Note: the PDK is modified. The flow below ran on IHP SG13G2 with a modified .lib file, in which the cells' delays, pin capacitances and power were randomly rescaled. The results are therefore not those of the original IHP SG13G2. The other PDK files (.lef, .gds, wire RC) are unchanged.

File: src/rtl/cart_mapper_pkg.sv
// cart_mapper_pkg: FSM state type and default constants shared by the mapper files
package cart_mapper_pkg;
  typedef enum logic [1:0] {ST_SEQ, ST_STREAM, ST_OPEN} state_t;
  localparam logic [15:0] DEF_UNLOCK_SEQ = {8'hA5, 8'h5A};
  localparam logic [17:0] DEF_SO_PATTERN = 18'h0A280;
  localparam logic [7:0] DEF_BANK_BASE = 8'hC0;
  localparam logic [7:0] DEF_RELOCK_ADDR = 8'hFF;
endpackage

File: src/rtl/cart_mapper_serializer.sv
// cart_mapper_serializer: loads the pattern, shifts it out LSB first with 1-fill, flags the last bit
module cart_mapper_serializer #(
  parameter logic [63:0] PATTERN = '0,
  parameter int LEN = 18
) (
  input  logic CLK,
  input  logic RST,
  input  logic load,
  input  logic run,
  output logic so,
  output logic done
);
  localparam int CW = $clog2(LEN + 1);
  logic [LEN-1:0] sr;
  logic [CW-1:0] cnt;
  assign so = sr[0];
  assign done = run && cnt == CW'(LEN - 1);
  always_ff @(posedge CLK) begin
    if (RST) begin
      sr <= '1;
      cnt <= '0;
    end else if (load) begin
      sr <= PATTERN[LEN-1:0];
      cnt <= '0;
    end else if (run) begin
      sr <= (sr >> 1) | (LEN'(1) << (LEN - 1));
      cnt <= done ? '0 : cnt + CW'(1);
    end
  end
endmodule

File: src/rtl/cart_mapper.sv
// cart_mapper: address-sequence unlock, serial preamble, then a small bank register file
module cart_mapper
  import cart_mapper_pkg::*;
#(
  parameter int ADDR_W = 8,
  parameter int DATA_W = 8,
  parameter int NUM_BANKS = 4,
  parameter logic [ADDR_W-1:0] BANK_BASE = ADDR_W'(DEF_BANK_BASE),
  parameter logic [8*ADDR_W-1:0] UNLOCK_SEQ = (8*ADDR_W)'(DEF_UNLOCK_SEQ),
  parameter int UNLOCK_LEN = 2,
  parameter logic [63:0] SO_PATTERN = 64'(DEF_SO_PATTERN),
  parameter int SO_LEN = 18,
  parameter bit STRICT = 1'b0,
  parameter logic [ADDR_W-1:0] RELOCK_ADDR = ADDR_W'(DEF_RELOCK_ADDR)
) (
  input  logic                        CLK,
  input  logic                        RST,
  input  logic                        CEn,
  input  logic                        SSn,
  input  logic                        OEn,
  input  logic                        WEn,
  input  logic [ADDR_W-1:0]           ADDR,
  input  logic [DATA_W-1:0]           DQ_I,
  output logic [DATA_W-1:0]           DQ_O,
  output logic                        DQ_OE,
  output logic                        SO,
  output logic                        SO_OE,
  output logic                        UNLOCKED,
  output logic [NUM_BANKS*DATA_W-1:0] BANKS
);
  localparam int IW = $clog2(NUM_BANKS);
  state_t state, state_n;
  logic [2:0] k, k_n;
  logic [DATA_W-1:0] bank [NUM_BANKS];
  logic [ADDR_W:0] off;
  logic sel, in_rng, strobe, rd, wr, open, stream, hit, last, load, done, relock, so_raw;
  assign sel = ~(CEn & SSn);
  assign off = {1'b0, ADDR} - {1'b0, BANK_BASE};
  assign in_rng = off < (ADDR_W+1)'(NUM_BANKS);
  assign strobe = sel & OEn & ~WEn;
  assign rd = sel & in_rng & ~OEn & WEn;
  assign wr = strobe & in_rng;
  assign open = state == ST_OPEN;
  assign stream = state == ST_STREAM;
  assign hit = state == ST_SEQ && ADDR == UNLOCK_SEQ[int'(k)*ADDR_W +: ADDR_W];
  assign last = k == 3'(UNLOCK_LEN - 1);
  assign load = hit & last;
  // a bank write at the relock address wins over relocking
  assign relock = open & strobe & ADDR == RELOCK_ADDR & ~in_rng;
  always_comb begin
    state_n = state == ST_SEQ ? (load ? ST_STREAM : ST_SEQ)
            : state == ST_STREAM ? (done ? ST_OPEN : ST_STREAM)
            : (relock ? ST_SEQ : ST_OPEN);
    k_n = state != ST_SEQ || load ? 3'd0
        : hit ? k + 3'd1
        : ADDR == UNLOCK_SEQ[ADDR_W-1:0] ? 3'd1
        : STRICT ? 3'd0 : k;
  end
  always_ff @(posedge CLK) begin
    if (RST) begin
      state <= ST_SEQ;
      k <= '0;
    end else begin
      state <= state_n;
      k <= k_n;
    end
  end
  always_ff @(posedge CLK) begin
    if (RST) begin
      for (int i = 0; i < NUM_BANKS; i++) bank[i] <= '1;
    end else if (open && wr) begin
      bank[off[IW-1:0]] <= DQ_I;
    end
  end
  for (genvar i = 0; i < NUM_BANKS; i++) begin : g_bank
    assign BANKS[i*DATA_W +: DATA_W] = bank[i];
  end
  cart_mapper_serializer #(.PATTERN(SO_PATTERN), .LEN(SO_LEN)) u_ser (
    .CLK(CLK), .RST(RST), .load(load), .run(stream), .so(so_raw), .done(done)
  );
  assign DQ_OE = ~RST & open & rd;
  assign DQ_O = DQ_OE ? bank[off[IW-1:0]] : '0;
  assign UNLOCKED = ~RST & open;
  assign SO_OE = ~RST;
  assign SO = RST | so_raw;
endmodule

File: config.mk
export PLATFORM = ihp-sg13g2
export DESIGN_NAME = cart_mapper
export DESIGN_NICKNAME = d
export VERILOG_FILES = /design/src/rtl/cart_mapper_pkg.sv /design/src/rtl/cart_mapper_serializer.sv /design/src/rtl/cart_mapper.sv
export SDC_FILE = /design/constraint.sdc
export NUM_CORES = 1
export LEC_CHECK = 0
export ABC_AREA = 1
export BUFFER_PORTS_ARGS = -buffer_cell sg13g2_buf_2
export CAP_MARGIN = 10
export CORE_ASPECT_RATIO = 1.25
export CORE_MARGIN = 20
export CORE_UTILIZATION = 42
export DETAILED_ROUTE_END_ITERATION = 7
export LIB_FILES = /design/modified/sg13g2_stdcell_typ_1p20V_25C.lib
export SLEW_MARGIN = 20
export SYNTH_ARGS = -nofsm -noshare
export SYNTH_HDL_FRONTEND = slang
export SYNTH_HIERARCHICAL = 1
export SYNTH_SLANG_ARGS = --single-unit
File: constraint.sdc
create_clock -name CLK -period 4 [get_ports CLK]
set_input_delay 0.6 -clock CLK [delete_from_list [all_inputs] [get_ports CLK]]
set_output_delay 0.6 -clock CLK [all_outputs]
set_load 0.1 [all_outputs]
File: ihp-sg13g2_excerpts/config.mk
# Excerpt of ihp-sg13g2/config.mk
# A value set with ?= is a default, which the design's own settings replace.
export DONT_USE_CELLS += \
sg13g2_lgcp_1 \
sg13g2_sighold \
sg13g2_slgcp_1 \
sg13g2_dfrbp_2
export CORE_MARGIN ?= 17.5
export PLACE_DENSITY ?= 0.65
export MIN_ROUTING_LAYER    ?= Metal2
export MAX_ROUTING_LAYER    ?= Metal5
File: ihp-sg13g2_excerpts/tech.lef
# Excerpt of ihp-sg13g2/lef/sg13g2_tech.lef
LAYER Metal1
  TYPE ROUTING ;
  DIRECTION HORIZONTAL ;
  PITCH 0.42 ;
  WIDTH 0.16 ;
END Metal1
LAYER Metal2
  TYPE ROUTING ;
  DIRECTION VERTICAL ;
  PITCH 0.48 ;
  WIDTH 0.20 ;
END Metal2
LAYER Metal3
  TYPE ROUTING ;
  DIRECTION HORIZONTAL ;
  PITCH 0.42 ;
  WIDTH 0.20 ;
END Metal3
LAYER Metal4
  TYPE ROUTING ;
  DIRECTION VERTICAL ;
  PITCH 0.48 ;
  WIDTH 0.20 ;
END Metal4
LAYER Metal5
  TYPE ROUTING ;
  DIRECTION HORIZONTAL ;
  PITCH 0.42 ;
  WIDTH 0.20 ;
END Metal5
# Excerpt of ihp-sg13g2/lef/sg13g2_stdcell.lef
SITE CoreSite
  CLASS CORE ;
  SIZE 0.48 BY 3.78 ;
END CoreSite
File: ihp-sg13g2_excerpts/setRC.tcl
# Excerpt of ihp-sg13g2/setRC.tcl
# Resistance in kohm and capacitance in pF, per um of wire. Final timing uses extracted values instead.
set_layer_rc -layer Metal2 -resistance 2.53519E-03 -capacitance 1.69121E-04
set_layer_rc -layer Metal3 -resistance 1.54329E-03 -capacitance 1.82832E-04
set_layer_rc -layer Metal4 -resistance 6.31424E-04 -capacitance 1.66454E-04
set_layer_rc -layer Metal5 -resistance 6.84051E-04 -capacitance 8.57431E-05
set_wire_rc -signal -resistance 2.07259E-03 -capacitance 1.73072E-04
set_wire_rc -clock -resistance 2.48603E-03 -capacitance 1.44812E-04
File: ihp-sg13g2_excerpts/modified/cells.lib
/* modified .lib: these are not the original PDK's values */
/* Excerpt of the modified library that the flow read. Cells: for some kinds of gate, the type with
   the most total area after synthesis of the first run. Some cells of the worst setup path after
   layout of the first run are included. Delay tables are given for some arcs of that path, cut to
   the rows and columns near its slews and loads. Where several tables fit an arc's edges, the
   slowest sets its delay; tables that set no delay on this path are left out. The other tables are
   samples, cut to their first index points. Everything else is left out. */
/* /design/modified/sg13g2_stdcell_typ_1p20V_25C.lib (modified) */
library (sg13g2_stdcell_typ_1p20V_25C) {
  delay_model : table_lookup;
  capacitive_load_unit (1,pf);
  leakage_power_unit : "1pW";
  time_unit : "1ns";
  voltage_unit : "1V";
  input_threshold_pct_fall : 50;
  input_threshold_pct_rise : 50;
  nom_voltage : 1.2;
  output_threshold_pct_fall : 50;
  output_threshold_pct_rise : 50;
  slew_lower_threshold_pct_fall : 20;
  slew_lower_threshold_pct_rise : 20;
  slew_upper_threshold_pct_fall : 80;
  slew_upper_threshold_pct_rise : 80;
  power_lut_template (POWER_7x7ds1) {
    variable_1 : input_transition_time;
    variable_2 : total_output_net_capacitance;
  }
  lu_table_template (TIMING_DELAY_7x7ds1) {
    variable_1 : input_net_transition;
    variable_2 : total_output_net_capacitance;
  }
  power_lut_template (passive_POWER_7x1ds1) {
    variable_1 : input_transition_time;
  }
  cell (sg13g2_a21oi_2) {
    area : 14.5152;
    cell_leakage_power : 247.262;
    pin (Y) {
      direction : "output";
      function : "!((A1*A2)+B1)";
      timing () {
        related_pin : "A1";
        timing_sense : negative_unate;
        timing_type : combinational;
        cell_rise (TIMING_DELAY_7x7ds1) {
          index_1 ("0.0186, 0.0966");
          index_2 ("0.001, 0.0468, 0.078");
          values ( \
            "0.0618993, 0.258854, 0.390053", \
            "0.097582, 0.305795, 0.437661" \
          );
        }
      }
    }
    pin (A1) {
      direction : "input";
      capacitance : 0.00435978;
      rise_capacitance : 0.00431858;
      fall_capacitance : 0.00440097;
    }
    pin (A2) {
      direction : "input";
      capacitance : 0.00456021;
      rise_capacitance : 0.00462852;
      fall_capacitance : 0.0044919;
    }
    pin (B1) {
      direction : "input";
      capacitance : 0.00423008;
      rise_capacitance : 0.00433624;
      fall_capacitance : 0.00412392;
    }
  }
  cell (sg13g2_buf_1) {
    area : 7.2576;
    pin (X) {
      direction : "output";
      function : "A";
      timing () {
        related_pin : "A";
        timing_sense : positive_unate;
        timing_type : combinational;
        cell_rise (TIMING_DELAY_7x7ds1) {
          index_1 ("0.174, 0.3294, 0.6408");
          index_2 ("0.001, 0.0234, 0.039");
          values ( \
            "0.160871, 0.264707, 0.332232", \
            "0.206007, 0.314191, 0.381588", \
            "0.266687, 0.385962, 0.452781" \
          );
        }
      }
    }
    pin (A) {
      direction : "input";
      capacitance : 0.00162964;
      rise_capacitance : 0.00165077;
      fall_capacitance : 0.00160852;
    }
  }
  cell (sg13g2_buf_16) {
    area : 45.36;
    cell_leakage_power : 734.257;
    pin (X) {
      direction : "output";
      function : "A";
    }
    pin (A) {
      direction : "input";
      capacitance : 0.0122759;
      rise_capacitance : 0.0124818;
      fall_capacitance : 0.0120701;
    }
  }
  cell (sg13g2_dfrbpq_1) {
    area : 48.9888;
    cell_leakage_power : 459.464;
    pin (Q) {
      direction : "output";
      function : "IQ";
      timing () {
        related_pin : "CLK";
        timing_sense : non_unate;
        timing_type : rising_edge;
        cell_rise (TIMING_DELAY_7x7ds1) {
          index_1 ("0.0186, 0.0966");
          index_2 ("0.001, 0.0234, 0.039");
          values ( \
            "0.159438, 0.225987, 0.270169", \
            "0.197761, 0.264896, 0.309197" \
          );
        }
      }
    }
    pin (CLK) {
      direction : "input";
      capacitance : 0.00246502;
      rise_capacitance : 0.00264272;
      fall_capacitance : 0.00225769;
      internal_power () {
        rise_power (passive_POWER_7x1ds1) {
          index_1 ("0.0186, 0.0966, 0.174");
          values ( \
            "0.0169016, 0.0163106, 0.016351" \
          );
        }
      }
    }
    pin (D) {
      direction : "input";
      capacitance : 0.00126346;
      rise_capacitance : 0.00125448;
      fall_capacitance : 0.00127245;
    }
    pin (RESET_B) {
      direction : "input";
      capacitance : 0.00452713;
      rise_capacitance : 0.00453597;
      fall_capacitance : 0.00451976;
    }
    ff (IQ,IQN) {
      clear : "RESET_B'";
      clocked_on : "CLK";
      next_state : "D";
    }
  }
  cell (sg13g2_inv_1) {
    area : 5.4432;
    cell_leakage_power : 60.4831;
    pin (Y) {
      direction : "output";
      function : "!(A)";
      timing () {
        related_pin : "A";
        timing_sense : negative_unate;
        timing_type : combinational;
        cell_rise (TIMING_DELAY_7x7ds1) {
          index_1 ("0.0966, 0.174");
          index_2 ("0.001, 0.0234, 0.039");
          values ( \
            "0.0390367, 0.124831, 0.168895", \
            "0.0484701, 0.157809, 0.207012" \
          );
        }
      }
      internal_power () {
        related_pin : "A";
        rise_power (POWER_7x7ds1) {
          index_1 ("0.0186, 0.0966");
          index_2 ("0.001, 0.0234");
          values ( \
            "0.00191315, 0.00246019", \
            "0.00191258, 0.00215567" \
          );
        }
      }
    }
    pin (A) {
      direction : "input";
      capacitance : 0.00217926;
      rise_capacitance : 0.00221859;
      fall_capacitance : 0.00213994;
    }
  }
  cell (sg13g2_nand2_1) {
    area : 7.2576;
    cell_leakage_power : 45.4975;
    pin (Y) {
      direction : "output";
      function : "!(A*B)";
      internal_power () {
        related_pin : "B";
        rise_power (POWER_7x7ds1) {
          index_1 ("0.0186, 0.0966");
          index_2 ("0.001, 0.0234");
          values ( \
            "0.00264705, 0.00284726", \
            "0.00244003, 0.00266253" \
          );
        }
      }
    }
    pin (A) {
      direction : "input";
      capacitance : 0.0023376;
      rise_capacitance : 0.00237139;
      fall_capacitance : 0.00230382;
    }
    pin (B) {
      direction : "input";
      capacitance : 0.00241228;
      rise_capacitance : 0.00250778;
      fall_capacitance : 0.00231676;
    }
  }
  cell (sg13g2_nand3b_1) {
    area : 12.7008;
    pin (Y) {
      direction : "output";
      function : "!(!A_N*B*C)";
      timing () {
        related_pin : "B";
        timing_sense : negative_unate;
        timing_type : combinational;
        cell_fall (TIMING_DELAY_7x7ds1) {
          index_1 ("0.0966, 0.174");
          index_2 ("0.001, 0.0234, 0.039");
          values ( \
            "0.0818382, 0.228198, 0.322924", \
            "0.0989961, 0.25961, 0.356083" \
          );
        }
      }
    }
    pin (A_N) {
      direction : "input";
      capacitance : 0.00180027;
      rise_capacitance : 0.00182454;
      fall_capacitance : 0.001776;
    }
    pin (B) {
      direction : "input";
      capacitance : 0.0024082;
      rise_capacitance : 0.00249382;
      fall_capacitance : 0.00232258;
    }
    pin (C) {
      direction : "input";
      capacitance : 0.00242177;
      rise_capacitance : 0.00252003;
      fall_capacitance : 0.00232351;
    }
  }
  cell (sg13g2_nor2_1) {
    area : 7.2576;
    cell_leakage_power : 94.5328;
    pin (Y) {
      direction : "output";
      function : "!(A+B)";
    }
    pin (A) {
      direction : "input";
      capacitance : 0.00297987;
      rise_capacitance : 0.00295194;
      fall_capacitance : 0.0030078;
    }
    pin (B) {
      direction : "input";
      capacitance : 0.00286068;
      rise_capacitance : 0.00293291;
      fall_capacitance : 0.00278843;
    }
  }
  cell (sg13g2_nor4_2) {
    area : 21.7728;
    pin (Y) {
      direction : "output";
      function : "!(A+B+C+D)";
      timing () {
        related_pin : "D";
        timing_sense : negative_unate;
        timing_type : combinational;
        cell_rise (TIMING_DELAY_7x7ds1) {
          index_1 ("0.174, 0.3294");
          index_2 ("0.001, 0.0468");
          values ( \
            "0.14513, 0.546042", \
            "0.179879, 0.626042" \
          );
        }
      }
    }
    pin (A) {
      direction : "input";
      capacitance : 0.0056437;
      rise_capacitance : 0.0055785;
      fall_capacitance : 0.00570889;
    }
    pin (B) {
      direction : "input";
      capacitance : 0.00560282;
      rise_capacitance : 0.00558581;
      fall_capacitance : 0.00561981;
    }
    pin (C) {
      direction : "input";
      capacitance : 0.00555862;
      rise_capacitance : 0.00558615;
      fall_capacitance : 0.00553109;
    }
    pin (D) {
      direction : "input";
      capacitance : 0.00542329;
      rise_capacitance : 0.00560431;
      fall_capacitance : 0.00524227;
    }
  }
  cell (sg13g2_o21ai_1) {
    area : 9.072;
    cell_leakage_power : 79.7832;
    pin (Y) {
      direction : "output";
      function : "!((A1+A2)*B1)";
      timing () {
        related_pin : "B1";
        timing_sense : negative_unate;
        timing_type : combinational;
        when : "(!A1 * A2)";
        cell_fall (TIMING_DELAY_7x7ds1) {
          index_1 ("0.174, 0.3294");
          index_2 ("0.001, 0.0234");
          values ( \
            "0.101641, 0.323813", \
            "0.12466, 0.408651" \
          );
        }
      }
    }
    pin (A1) {
      direction : "input";
      capacitance : 0.00236009;
      rise_capacitance : 0.00242493;
      fall_capacitance : 0.00229524;
    }
    pin (A2) {
      direction : "input";
      capacitance : 0.00233842;
      rise_capacitance : 0.00246928;
      fall_capacitance : 0.00220756;
    }
    pin (B1) {
      direction : "input";
      capacitance : 0.00224674;
      rise_capacitance : 0.00230973;
      fall_capacitance : 0.00218375;
    }
  }
  cell (sg13g2_tiehi) {
    area : 7.2576;
    cell_leakage_power : 30.1944;
    pin (L_HI) {
      direction : "output";
      function : "1";
    }
  }
  cell (sg13g2_xnor2_1) {
    area : 14.5152;
    cell_leakage_power : 101.279;
    pin (Y) {
      direction : "output";
      function : "!(A^B)";
      timing () {
        related_pin : "A";
        timing_sense : non_unate;
        timing_type : combinational;
        cell_rise (TIMING_DELAY_7x7ds1) {
          index_1 ("0.0186, 0.0966");
          index_2 ("0.001, 0.0234, 0.039");
          values ( \
            "0.0533082, 0.182687, 0.27082", \
            "0.080299, 0.214211, 0.302701" \
          );
        }
      }
    }
    pin (A) {
      direction : "input";
      capacitance : 0.00449743;
      rise_capacitance : 0.00452398;
      fall_capacitance : 0.00447088;
    }
    pin (B) {
      direction : "input";
      capacitance : 0.00407065;
      rise_capacitance : 0.00408769;
      fall_capacitance : 0.00405361;
    }
  }
}
# results with the modified .lib
* Use of the excerpt's cells after synthesis of the first run
** Cells by type
- dfrbpq_1 :: count 62, total area 3037.3 µm²
- nand2_1 :: count 121, total area 878.2 µm²
- inv_1 :: count 81, total area 440.9 µm²
- o21ai_1 :: count 18, total area 163.3 µm²
- a21oi_2 :: count 8, total area 116.1 µm²
- nor2_1 :: count 14, total area 101.6 µm²
- buf_16 :: count 2, total area 90.7 µm²
- buf_1 :: count 6, total area 43.5 µm²
- xnor2_1 :: count 2, total area 29.0 µm²
- nand3b_1 :: count 2, total area 25.4 µm²
- nor4_2 :: count 1, total area 21.8 µm²
- tiehi :: count 2, total area 14.5 µm²
- types not in the excerpt (11) :: count 153, total area 1529.5 µm²
- total :: count 472, total area 6491.9 µm²

* Slew, load and delay along the final worst setup path of the first run
Extracted parasitics: loads include the wires, and delays are computed at the effective capacitance, not at the whole load.
** Launch
- Kind :: input-to-output
- Arrival at the input port :: 0.6000 ns
** Arcs
- buf_2 :: arc A -> X, edges fall -> fall, input wire delay 0.0000 ns, input slew 0.0000 ns, fanout 3, load 0.0137 pF, cell delay 0.1074 ns
- nor2_1 :: arc A -> Y, edges fall -> rise, input wire delay 0.0002 ns, input slew 0.0503 ns, fanout 2, load 0.0069 pF, cell delay 0.1209 ns
- nand3b_1 :: arc B -> Y, edges rise -> fall, input wire delay 0.0000 ns, input slew 0.1107 ns, fanout 2, load 0.0195 pF, cell delay 0.2078 ns
- nor4_2 :: arc D -> Y, edges fall -> rise, input wire delay 0.0004 ns, input slew 0.1884 ns, fanout 2, load 0.0091 pF, cell delay 0.2200 ns
- buf_1 :: arc A -> X, edges rise -> rise, input wire delay 0.0002 ns, input slew 0.2124 ns, fanout 8, load 0.0270 pF, cell delay 0.2924 ns
- o21ai_1 :: arc B1 -> Y, edges rise -> fall, input wire delay 0.0003 ns, input slew 0.1813 ns, fanout 1, load 0.0051 pF, cell delay 0.1435 ns
- inv_1 :: arc A -> Y, edges fall -> rise, input wire delay 0.0000 ns, input slew 0.1087 ns, fanout 1, load 0.0044 pF, cell delay 0.0539 ns
- buf_2 :: arc A -> X, edges rise -> rise, input wire delay 0.0000 ns, input slew 0.0413 ns, fanout 1, load 0.1085 pF, cell delay 0.3448 ns
** End of the path
- Data arrival time :: 2.0945 ns
- Required time :: 3.4000 ns
- Slack :: 1.3055 ns

# results with the modified .lib
==> qor.txt, run 1 <==
Top post-synthesis cells by area: dfrbpq_1, nand2_1, nand3_1
Gr ovfl total: 0
Via count: 3255
Antenna Diode Count: 0
Gpl congestion: 0.5548
Wl on Metal2: 7.580 mm
CP most frequent cell: buf_2
Period utilization: 0.6736
Post-CTS Hold Fix Bufs: 0
Clock skew: 5.888 ps
Sink Count: 62
Tap Count: 0
Total power: 1.840 mW
I/O pins: 66
Non-Filler Instances: 624
CP Depth: 8
Worst path cell trace: buf_2, nor2_1, nand3b_1, nor4_2, buf_1, o21ai_1, inv_1, buf_2
Fraction of layout cells with a size suffix above 1: 0.1843
Layout Area Growth over Synthesis: 20.85%
Syn Area/Cell: 13.75 µm²
Final #Nets: 646
Tmin final: 2695 ps
Synth top area share: 0.4679
Register area share after synthesis: 0.4679
Vias in the first global route: 3190
Critical setup path kind: in -> out
DRT iter0 DRCs: 184
WL final: 13.26 mm
Dpl hpwl: 10.83 mm
CTS tree: built
Vias/cell: 5.216
Rows: 36
Skew-Pair Late Insertion Delay: 480 ps
Die area: 27060 µm²
Yosys top cell by area: dfrbpq_1
Mapped Cells: 472
Largest fanout on the critical path: 8
First-pass GRT wire length: 20.77 mm
CTS HTree Levels: 4
Worst-margin pin slew: 350.9 ps
Slew Viols, Final: 0
Width of the chip: 151.2 µm
Arrival time worst endpoint: 2090 ps
Netlist cell types: 23
DR pass1 iterations: 4
Largest net degree at the start of global routing: 17
Post-route design area: 7845 µm²
Slew HR: 0.8601
Die H: 179 µm
Root buf cell: buf_4
Number of remaining DRC errors: 0
DRT antenna net count: 0
VDD IR max: 0.002887 V
CP max stage delay: 340 ps
Post-DP Area: 7425 µm²
Placed Cells: 605
Critical Path Start Type: primary input
Port buffer count: 65
Maxcap violations: 0
P_leak: 270.0 nW
Final setup viols: 0
Top cell family by delay on the critical path: buffers and inverters
CP Buf/Inv Count: 4
Yosys reg bits: 62
RSZ-0062 raised after global routing: false
Setup_tns: 0 ps
Core Footprint: 15090 µm²
Wire length on Metal3: 5.310 mm
Layout fillers: 917
Yosys warns: 4
CP Capture Type: output pin
Reg2reg path depth: 12
Hold Violations, Final: 0
Initial antenna violation count: 0
Starting Density: 0.4303
Post-CTS sizing: 0
Gr usage total: 0.06958
Status: finished with violations
Max Buffers Root-to-Sink: 2
Top_reg_cell synth: dfrbpq_1
Clock transition at path regs: 50 ps
CTS Buf Count: 17
Postcts setup bufs: 0
PwrDens: 234.6 nW/µm²
CP required: 3400 ps
Pins over their fanout limit: 1
Max Clock Freq: 371.1 MHz
Netlist Area Pre-Place: 6492 µm²
Slowest CP cell: buf_2
DR WL/cell: 21.25 µm
Failing checks: max-fanout violations
WHS Path Cells: 2
WL Metal4: 370 µm
Hold Crit Class: reg -> reg
## sequential cells by signal (all words and copies together), names as in the netlist, named ones only
register	cells
bank	32
u_ser/sr	18
u_ser/cnt	5
k	3
state	2
## placed cells by master (no fill, tap or decap), drive strengths merged
cell	n
xnor2	2
dfrbpq	62
inv	83
nor4	2
nand4	22
o21ai	18
xor2	1
nand3b	2
nand3	70
nand2b	26
nand2	137
a21oi	8
tiehi	62
nor2	18
buf	111
## report_power, final
group / total (mW) / internal [mW] / switching (mW)
Sequential: 1.21 / 1.21 / 0.00533
Clock: 0.504 / 0.344 / 0.160
Combinational: 0.124 / 0.0366 / 0.0871
## final timing paths
kind                       startpoint                        to  slack (ps)
max                           ADDR[4]                   DQ_O[5]        1310
min          u_ser/sr[8]$_SDFFE_PP1P_  u_ser/sr[8]$_SDFFE_PP1P_         310
max reg2reg       state[0]$_SDFF_PP0_  bank[2][2]$_SDFFCE_PN1P_        2330
min reg2reg  u_ser/sr[8]$_SDFFE_PP1P_  u_ser/sr[8]$_SDFFE_PP1P_         310
## synthesized netlist by cell type (3+ instances only)
| cell type | number |
|---|---|
| a21oi_2 | 8 |
| inv_1 | 81 |
| dfrbpq_1 | 62 |
| nand4_1 | 22 |
| nor2_2 | 4 |
| buf_1 | 6 |
| buf_8 | 3 |
| nand2b_1 | 26 |
| nand2_1 | 121 |
| buf_2 | 6 |
| o21ai_1 | 18 |
| nand3_1 | 70 |
| nand2_2 | 16 |
| nor2_1 | 14 |
## worst min-delay path: cells and delay by family (launching register included)
family / cells / cell delay, ps
flip-flops: 1 / 190
AND/OR/NAND/NOR: 2 / 100
## cell type report
class                           count  area, µm²  area share
Timing Repair Buffer               92      785.6      0.1001
Tie cell                           62      450.0     0.05735
Clock buffer                       19      420.9     0.05365
Multi-Input combinational cell    306       2689      0.3427
Sequential cell                    62       3037      0.3871
Inverter                           83      462.7     0.05897
## routing by layer
layer   up-vias  GRT usage  share of wire
Metal1     1770          -              -
Metal2     1428     0.1963           0.57
Metal3       57    0.09662           0.40
Metal4        0          0          0.028
Metal5        -          0              0
## through the flow
| stage | hold WS (ps) | setup WS, ps | util |
|---|---|---|---|
| after CTS | 316.6 | 1300 | 0.5200 |
| after global routing | 338.7 | 1136 | 0.5200 |
| after detailed placement | 301.1 | 1299 | 0.4921 |
| final | 313.7 | 1305 | 0.5200 |
| after floorplan | 281.3 | 815.1 | - |
| after global placement | 294.6 | 1361 | 0.4921 |
## cells by family after synthesis
kind of cell           Yosys count  share of synthesized area
AND/OR/NAND/NOR                277                     0.3644
XOR/XNOR                         3                   0.006708
AO/OA/AOI/OAI                   26                    0.04304
buffers and inverters          102                     0.1157
flip-flops                      62                     0.4679
other                            2                   0.002236
Note: power is estimated with default switching activity, not from simulation.
==> run 2, diff against run 1 <==
clock period = 2.6 ns   (was 4 ns; I/O delays follow)
# results with the modified .lib
==> run 2 against run 1 <==
Against the previous run: utilization grew 0.11 points; via count is 0.71% higher; final cell count is the same; clock power is 52% higher; critical path depth is the same; the run still ends with max-fanout violations unresolved; register-to-register slack got worse by 1400 ps; power grew 53%; routed wire length about the same; clock skew decreased by 2.1 ps.
==> qor.txt, run 2 (same netlist as run 1, synthesis figures left out) <==
Status: finished with violations
Failing checks: max-fanout violations
Slew HR: 0.8605 (about the same)
WL final: 13.26 mm (about the same)
CP required: 2210 ps (-1190 ps)
Rows: 36 (unchanged)
Max Buffers Root-to-Sink: 2 (unchanged)
Largest fanout on the critical path: 6 (-2)
Width of the chip: 151.2 µm (unchanged)
Most common cell after layout, fill and taps aside: nand2_1
Tap Count: 0 (unchanged)
CTS HTree Levels: 4 (unchanged)
Gpl congestion: 0.5552 (about the same)
DRT iter0 DRCs: 184 (unchanged)
Maxcap violations: 0 (unchanged)
Tmin final: 2388 ps
Period utilization: 0.9183
Flop2flop setup slack: 970 ps (-1360 ps)
RSZ-0062 raised after global routing: false
Hold wc startpoint: RST
VDD IR max: 0.007808 V (+170%)
Antenna Diode Count: 0 (unchanged)
Core Footprint: 15090 µm² (unchanged)
Worst-margin pin slew: 349.9 ps (-0.9894 ps)
Dpl hpwl: 10.81 mm (-0.18%)
Skew-Pair Late Insertion Delay: 480 ps (about the same)
Via count: 3278 (+0.71%)
DR WL/cell: 21.25 µm (about the same)
Sink Count: 62 (unchanged)
Layout fillers: 925 (+0.87%)
Hold Crit Endpoint: u_ser/sr[15]$_SDFFE_PP1P_
Vias in the first global route: 3239 (+1.5%)
Register area: 3037 µm² (unchanged)
Top routing layer in use: Metal4
Port buffer count: 65 (unchanged)
I/O pins: 66 (unchanged)
P_leak: 269.7 nW (-0.13%)
CP Capture Type: output pin
Starting Density: 0.4303 (unchanged)
Critical Path Start Type: primary input
WL Metal4: 316 µm (-15%)
Wl on Metal2: 7.607 mm (+0.36%)
Max Clock Freq: 418.8 MHz
WHS Path Cells: 3 (+1)
DRT antenna net count: 0 (unchanged)
Root buf cell: buf_4
PwrDens: 358.8 nW/µm² (+53%)
Top Registers: bank x32, u_ser/sr x18, u_ser/cnt x5
Post-DP Area: 7439 µm² (+0.20%)
Die H: 179 µm (unchanged)
Reg2reg path depth: 12 (unchanged)
Most frequent cells in the layout: nand2_1, inv_1, nand3_1
Largest net degree at the start of global routing: 17 (unchanged)
Slew Viols, Final: 0 (unchanged)
Gr ovfl total: 0 (unchanged)
CTS Buf Count: 17 (unchanged)
Post-route design area: 7862 µm² (+0.21%)
Final #Nets: 646 (unchanged)
Clock skew: 3.765 ps (-2.123 ps)
Pins over their fanout limit: 1 (unchanged)
Gr usage total: 0.06906 (-0.0005184)
Reg-to-Reg End: bank[0][4]$_SDFFCE_PN1P_
Multi-input gate area: 2689 µm² (unchanged)
CTS tree: built
DR pass1 iterations: 4 (unchanged)
Setup_tns: 0 ps (unchanged)
Fraction of layout cells with a size suffix above 1: 0.1987 (+0.01442)
Layout Area Growth over Synthesis: 21.10%
FF-to-FF Start: state[0]$_SDFF_PP0_
Hold Crit Class: in -> reg
First-pass GRT wire length: 20.64 mm (-0.66%)
Final setup viols: 0 (unchanged)
Number of remaining DRC errors: 0 (unchanged)
Die area: 27060 µm² (unchanged)
Arrival time worst endpoint: 2000 ps (-90 ps)
Post-place setup slack: 147.3 ps (-1152 ps)
Vias/cell: 5.253 (+0.71%)
Critical setup path kind: in -> out
Hold Violations, Final: 0 (unchanged)
Max FFs per register: 32 (unchanged)
Initial antenna violation count: 0 (unchanged)
Clock transition at path regs: 50 ps (about the same)
PnR worst setup slack: 212.4 ps (-1093 ps)
Largest Register: bank
Wire length on Metal3: 5.334 mm (+0.45%)
run 2: cell count changes in the layout (fill, tap and decap cells not counted):
cell	change
inv_1	-8
inv_2	+8
buf_1	-1
buf_2	+1
run 2: how the worst max path moves through the flow:
stage	start	end	cells after the start
global placement	ADDR[5]	DQ_O[1]	8
CTS	ADDR[4]	DQ_O[1]	8
detailed placement	ADDR[4]	DQ_O[1]	8
finish	ADDR[4]	DQ_O[0]	8
global route	state[0]$_SDFF_PP0_	DQ_O[0]	9
floorplan	ADDR[5]	DQ_O[0]	5
run 2: area by class of cell:
type | count | area share
Clock buffer | 19 | 0.05354
Tie cell | 62 | 0.05724
Multi-Input combinational cell | 306 | 0.3420
Inverter | 83 | 0.06070
Sequential cell | 62 | 0.3863
Timing Repair Buffer | 92 | 0.1002
run 2: critical path: stages:
cell      delay [ps]
buf_2            100
nor2_1           130
nand3b_1         220
nor4_2           360
buf_2            280
o21ai_1          140
inv_2             40
buf_2            330
run 2: routing by layer:
layer | up-vias | track usage
Metal2 | 1439 | 0.1905
Metal1 | 1775 | -
Metal4 | 0 | 0.001929
Metal3 | 64 | 0.09764
Metal5 | - | 0
run 2: what timing repair did:
action                                  in CTS  in global routing
setup buffers                                0                  0
endpoints found under the hold margin        0                  0
endpoints found under the setup margin       0                  2
resized for setup                            0                  1
hold buffers                                 0                  0
run 2: power breakdown:
part	total, mW	switching [mW]	internal [mW]
registers	1.87	0.00815	1.86
logic	0.191	0.135	0.0561
clock network	0.764	0.235	0.529
run 2: per-stage QoR:
step	power, mW	instances	hold WS (ps)	utilization
after floorplan	2.028	532	281.3	-
after global placement	2.080	605	293.8	0.4930
after detailed placement	2.082	605	301.5	0.4930
after CTS	2.845	624	151.1	0.5209
after global routing	2.906	624	141.6	0.5210
final	2.821	624	165.9	0.5210
==> run 3, diff against run 2 <==
CORE_UTILIZATION = 30   (was 42)
# results with the modified .lib
==> run 3 against run 2 <==
Against the previous run: the run still ends with max-fanout violations unresolved; clock skew increased by 2.8 ps; sequential cell count stayed put; utilization is 13 points lower; hold slack better by 84 ps; clock power increased by 71%; via count grew 0.79%; largest cell class unchanged.
==> qor.txt, run 3 (same netlist as run 1, synthesis figures left out) <==
Final setup viols: 0 (unchanged)
Clock share of power: 0.388 (+0.117)
Critical Path Start Type: primary input
CTS tree: built
Post-CTS Hold Fix Bufs: 0 (unchanged)
Gr usage total: 0.05382 (-0.01524)
Largest Register: bank
RSZ-0062 raised after global routing: false
Cell internal pwr: 2.936 mW (+20%)
Final #Nets: 646 (unchanged)
Vias in the first global route: 3325 (+2.7%)
Dpl hpwl: 11.26 mm (+4.1%)
Switching Share: 0.1282 (-0.005920)
Flop pwr share: 0.555 (-0.106)
Via count: 3304 (+0.79%)
Layout fillers: 1367 (+48%)
Slew Viols, Final: 0 (unchanged)
Fraction of layout cells with a size suffix above 1: 0.1987 (unchanged)
Placed Cells: 605 (unchanged)
GR peak layer: Metal2
Die area: 35080 µm² (+30%)
Tmin final: 2359 ps (-29.01 ps)
Root buf cell: buf_8
P_leak: 447.9 nW (+66%)
Multi-input gate area: 2689 µm² (unchanged)
Max Clock Freq: 424.0 MHz (+1.2%)
Number of remaining DRC errors: 0 (unchanged)
DR pass1 iterations: 4 (unchanged)
Comb pwr share: 0.057 (-0.011)
Psw: 431.8 µW (+14%)
FF-to-FF Start: state[0]$_SDFF_PP0_
Status: finished with violations
Maxcap violations: 0 (unchanged)
Metal2 usage: 0.1363 (-0.05415)
DRT antenna net count: 0 (unchanged)
Vias/cell: 5.295 (+0.79%)
DR WL/cell: 21.80 µm (+2.6%)
Post-route design area: 8219 µm² (+4.5%)
Slew HR: 0.8593 (-0.001130)
Non-Filler Instances: 624 (unchanged)
Worst-margin pin slew: 352.7 ps (+2.834 ps)
Largest fanout on the critical path: 8 (+2)
Clock transition at path regs: 40 ps (about the same)
Clock skew: 6.598 ps (+2.833 ps)
Hold Violations, Final: 0 (unchanged)
Setup_tns: 0 ps (unchanged)
Antenna Diode Count: 0 (unchanged)
Hold Crit Class: in -> reg
I/O pins: 66 (unchanged)
DRT iter0 DRCs: 175 (-4.9%)
Metal4 usage: 0.002683 (+0.0007539)
Rows: 42 (+17%)
CP required: 2210 ps (about the same)
CTS Buf Count: 17 (unchanged)
Largest net degree at the start of global routing: 17 (unchanged)
Flop2flop setup slack: 1020 ps (+50 ps)
Period utilization: 0.9072 (-0.01116)
Post-place setup slack: 221.2 ps (+73.97 ps)
Postcts setup bufs: 0 (unchanged)
Gpl congestion: 0.4854 (-13%)
Arrival time worst endpoint: 1970 ps (-30 ps)
CTS HTree Levels: 4 (unchanged)
Post-CTS sizing: 0 (unchanged)
Initial antenna violation count: 0 (unchanged)
Most common cell after layout, fill and taps aside: nand2_1
Failing checks: max-fanout violations
CP Capture Type: output pin
Post-DP Area: 7441 µm² (about the same)
Pins over their fanout limit: 1 (unchanged)
Die H: 204.5 µm (+14%)
Core Footprint: 20800 µm² (+38%)
Hold WS: 250.1 ps (+84.23 ps)
Metal3 usage: 0.08203 (-0.01561)
Total power: 3.369 mW (+19%)
Tap Count: 0 (unchanged)
Layout Area Growth over Synthesis: 26.61%
Port buffer count: 65 (unchanged)
Gr ovfl total: 0 (unchanged)
Crit path launch: ADDR[4]
Register area: 3037 µm² (unchanged)
Hold wc startpoint: DQ_I[1]
VDD IR max: 0.008221 V (+5.3%)
PnR worst setup slack: 241.4 ps (+29.01 ps)
WL final: 13.60 mm (+2.6%)
Top Registers: bank x32, u_ser/sr x18, u_ser/cnt x5
Max Buffers Root-to-Sink: 2 (unchanged)
Final core utilization: 0.3951 (-0.1260)
Width of the chip: 171.6 µm (+13%)
First-pass GRT wire length: 21.05 mm (+2.0%)
PwrDens: 409.8 nW/µm² (+14%)
Starting Density: 0.3121 (-0.1182)
Sink Count: 62 (unchanged)
Max FFs per register: 32 (unchanged)
Critical setup path kind: in -> out
Most frequent cells in the layout: nand2_1, inv_1, nand3_1
Skew-Pair Late Insertion Delay: 420 ps (-60 ps)
-- run 3: cell count changes in the layout (fill, tap and decap cells not counted) --
cell	previous run	this run
buf_16	0	16
buf_4	3	2
buf_8	16	1
-- run 3: final cells by class --
class	instances	share of cell area
flip-flops and latches	62	0.3695
inverters	83	0.05806
repair buffers	92	0.09581
multi-input cells	306	0.3272
clock buffers	19	0.09470
tie cells	62	0.05475
-- run 3: power groups by stage --
stage	Clock [mW]	Sequential [mW]	Combinational, mW
4_1_cts	1.33	1.87	0.191
6_report	1.31	1.87	0.192
2_1_floorplan	0	1.95	0.0756
5_1_grt	1.37	1.87	0.207
3_5_place_dp	0	1.89	0.191
3_3_place_gp	0	1.89	0.189
-- run 3: worst paths after layout --
check / endpoint / cells past startpoint
worst max-delay path: DQ_O[3] / 8
worst min-delay path: bank[3][1]$_DFFE_PP_ / 3
worst max register to register: bank[0][7]$_SDFFCE_PN1P_ / 12
worst min register to register: u_ser/sr[5]$_SDFFE_PP1P_ / 2
-- run 3: critical path, stage by stage --
cell,delay [ps]
buf_2,100
nor2_1,130
nand3b_1,210
nor4_2,290
buf_1,290
o21ai_1,170
inv_2,40
buf_2,330
-- run 3: metal layers --
| layer | share of wire | wire length [µm] |
|---|---|---|
| Metal4 | 0.052 | 708 |
| Metal3 | 0.43 | 5787 |
| Metal5 | 0 | 0 |
| Metal2 | 0.52 | 7106 |
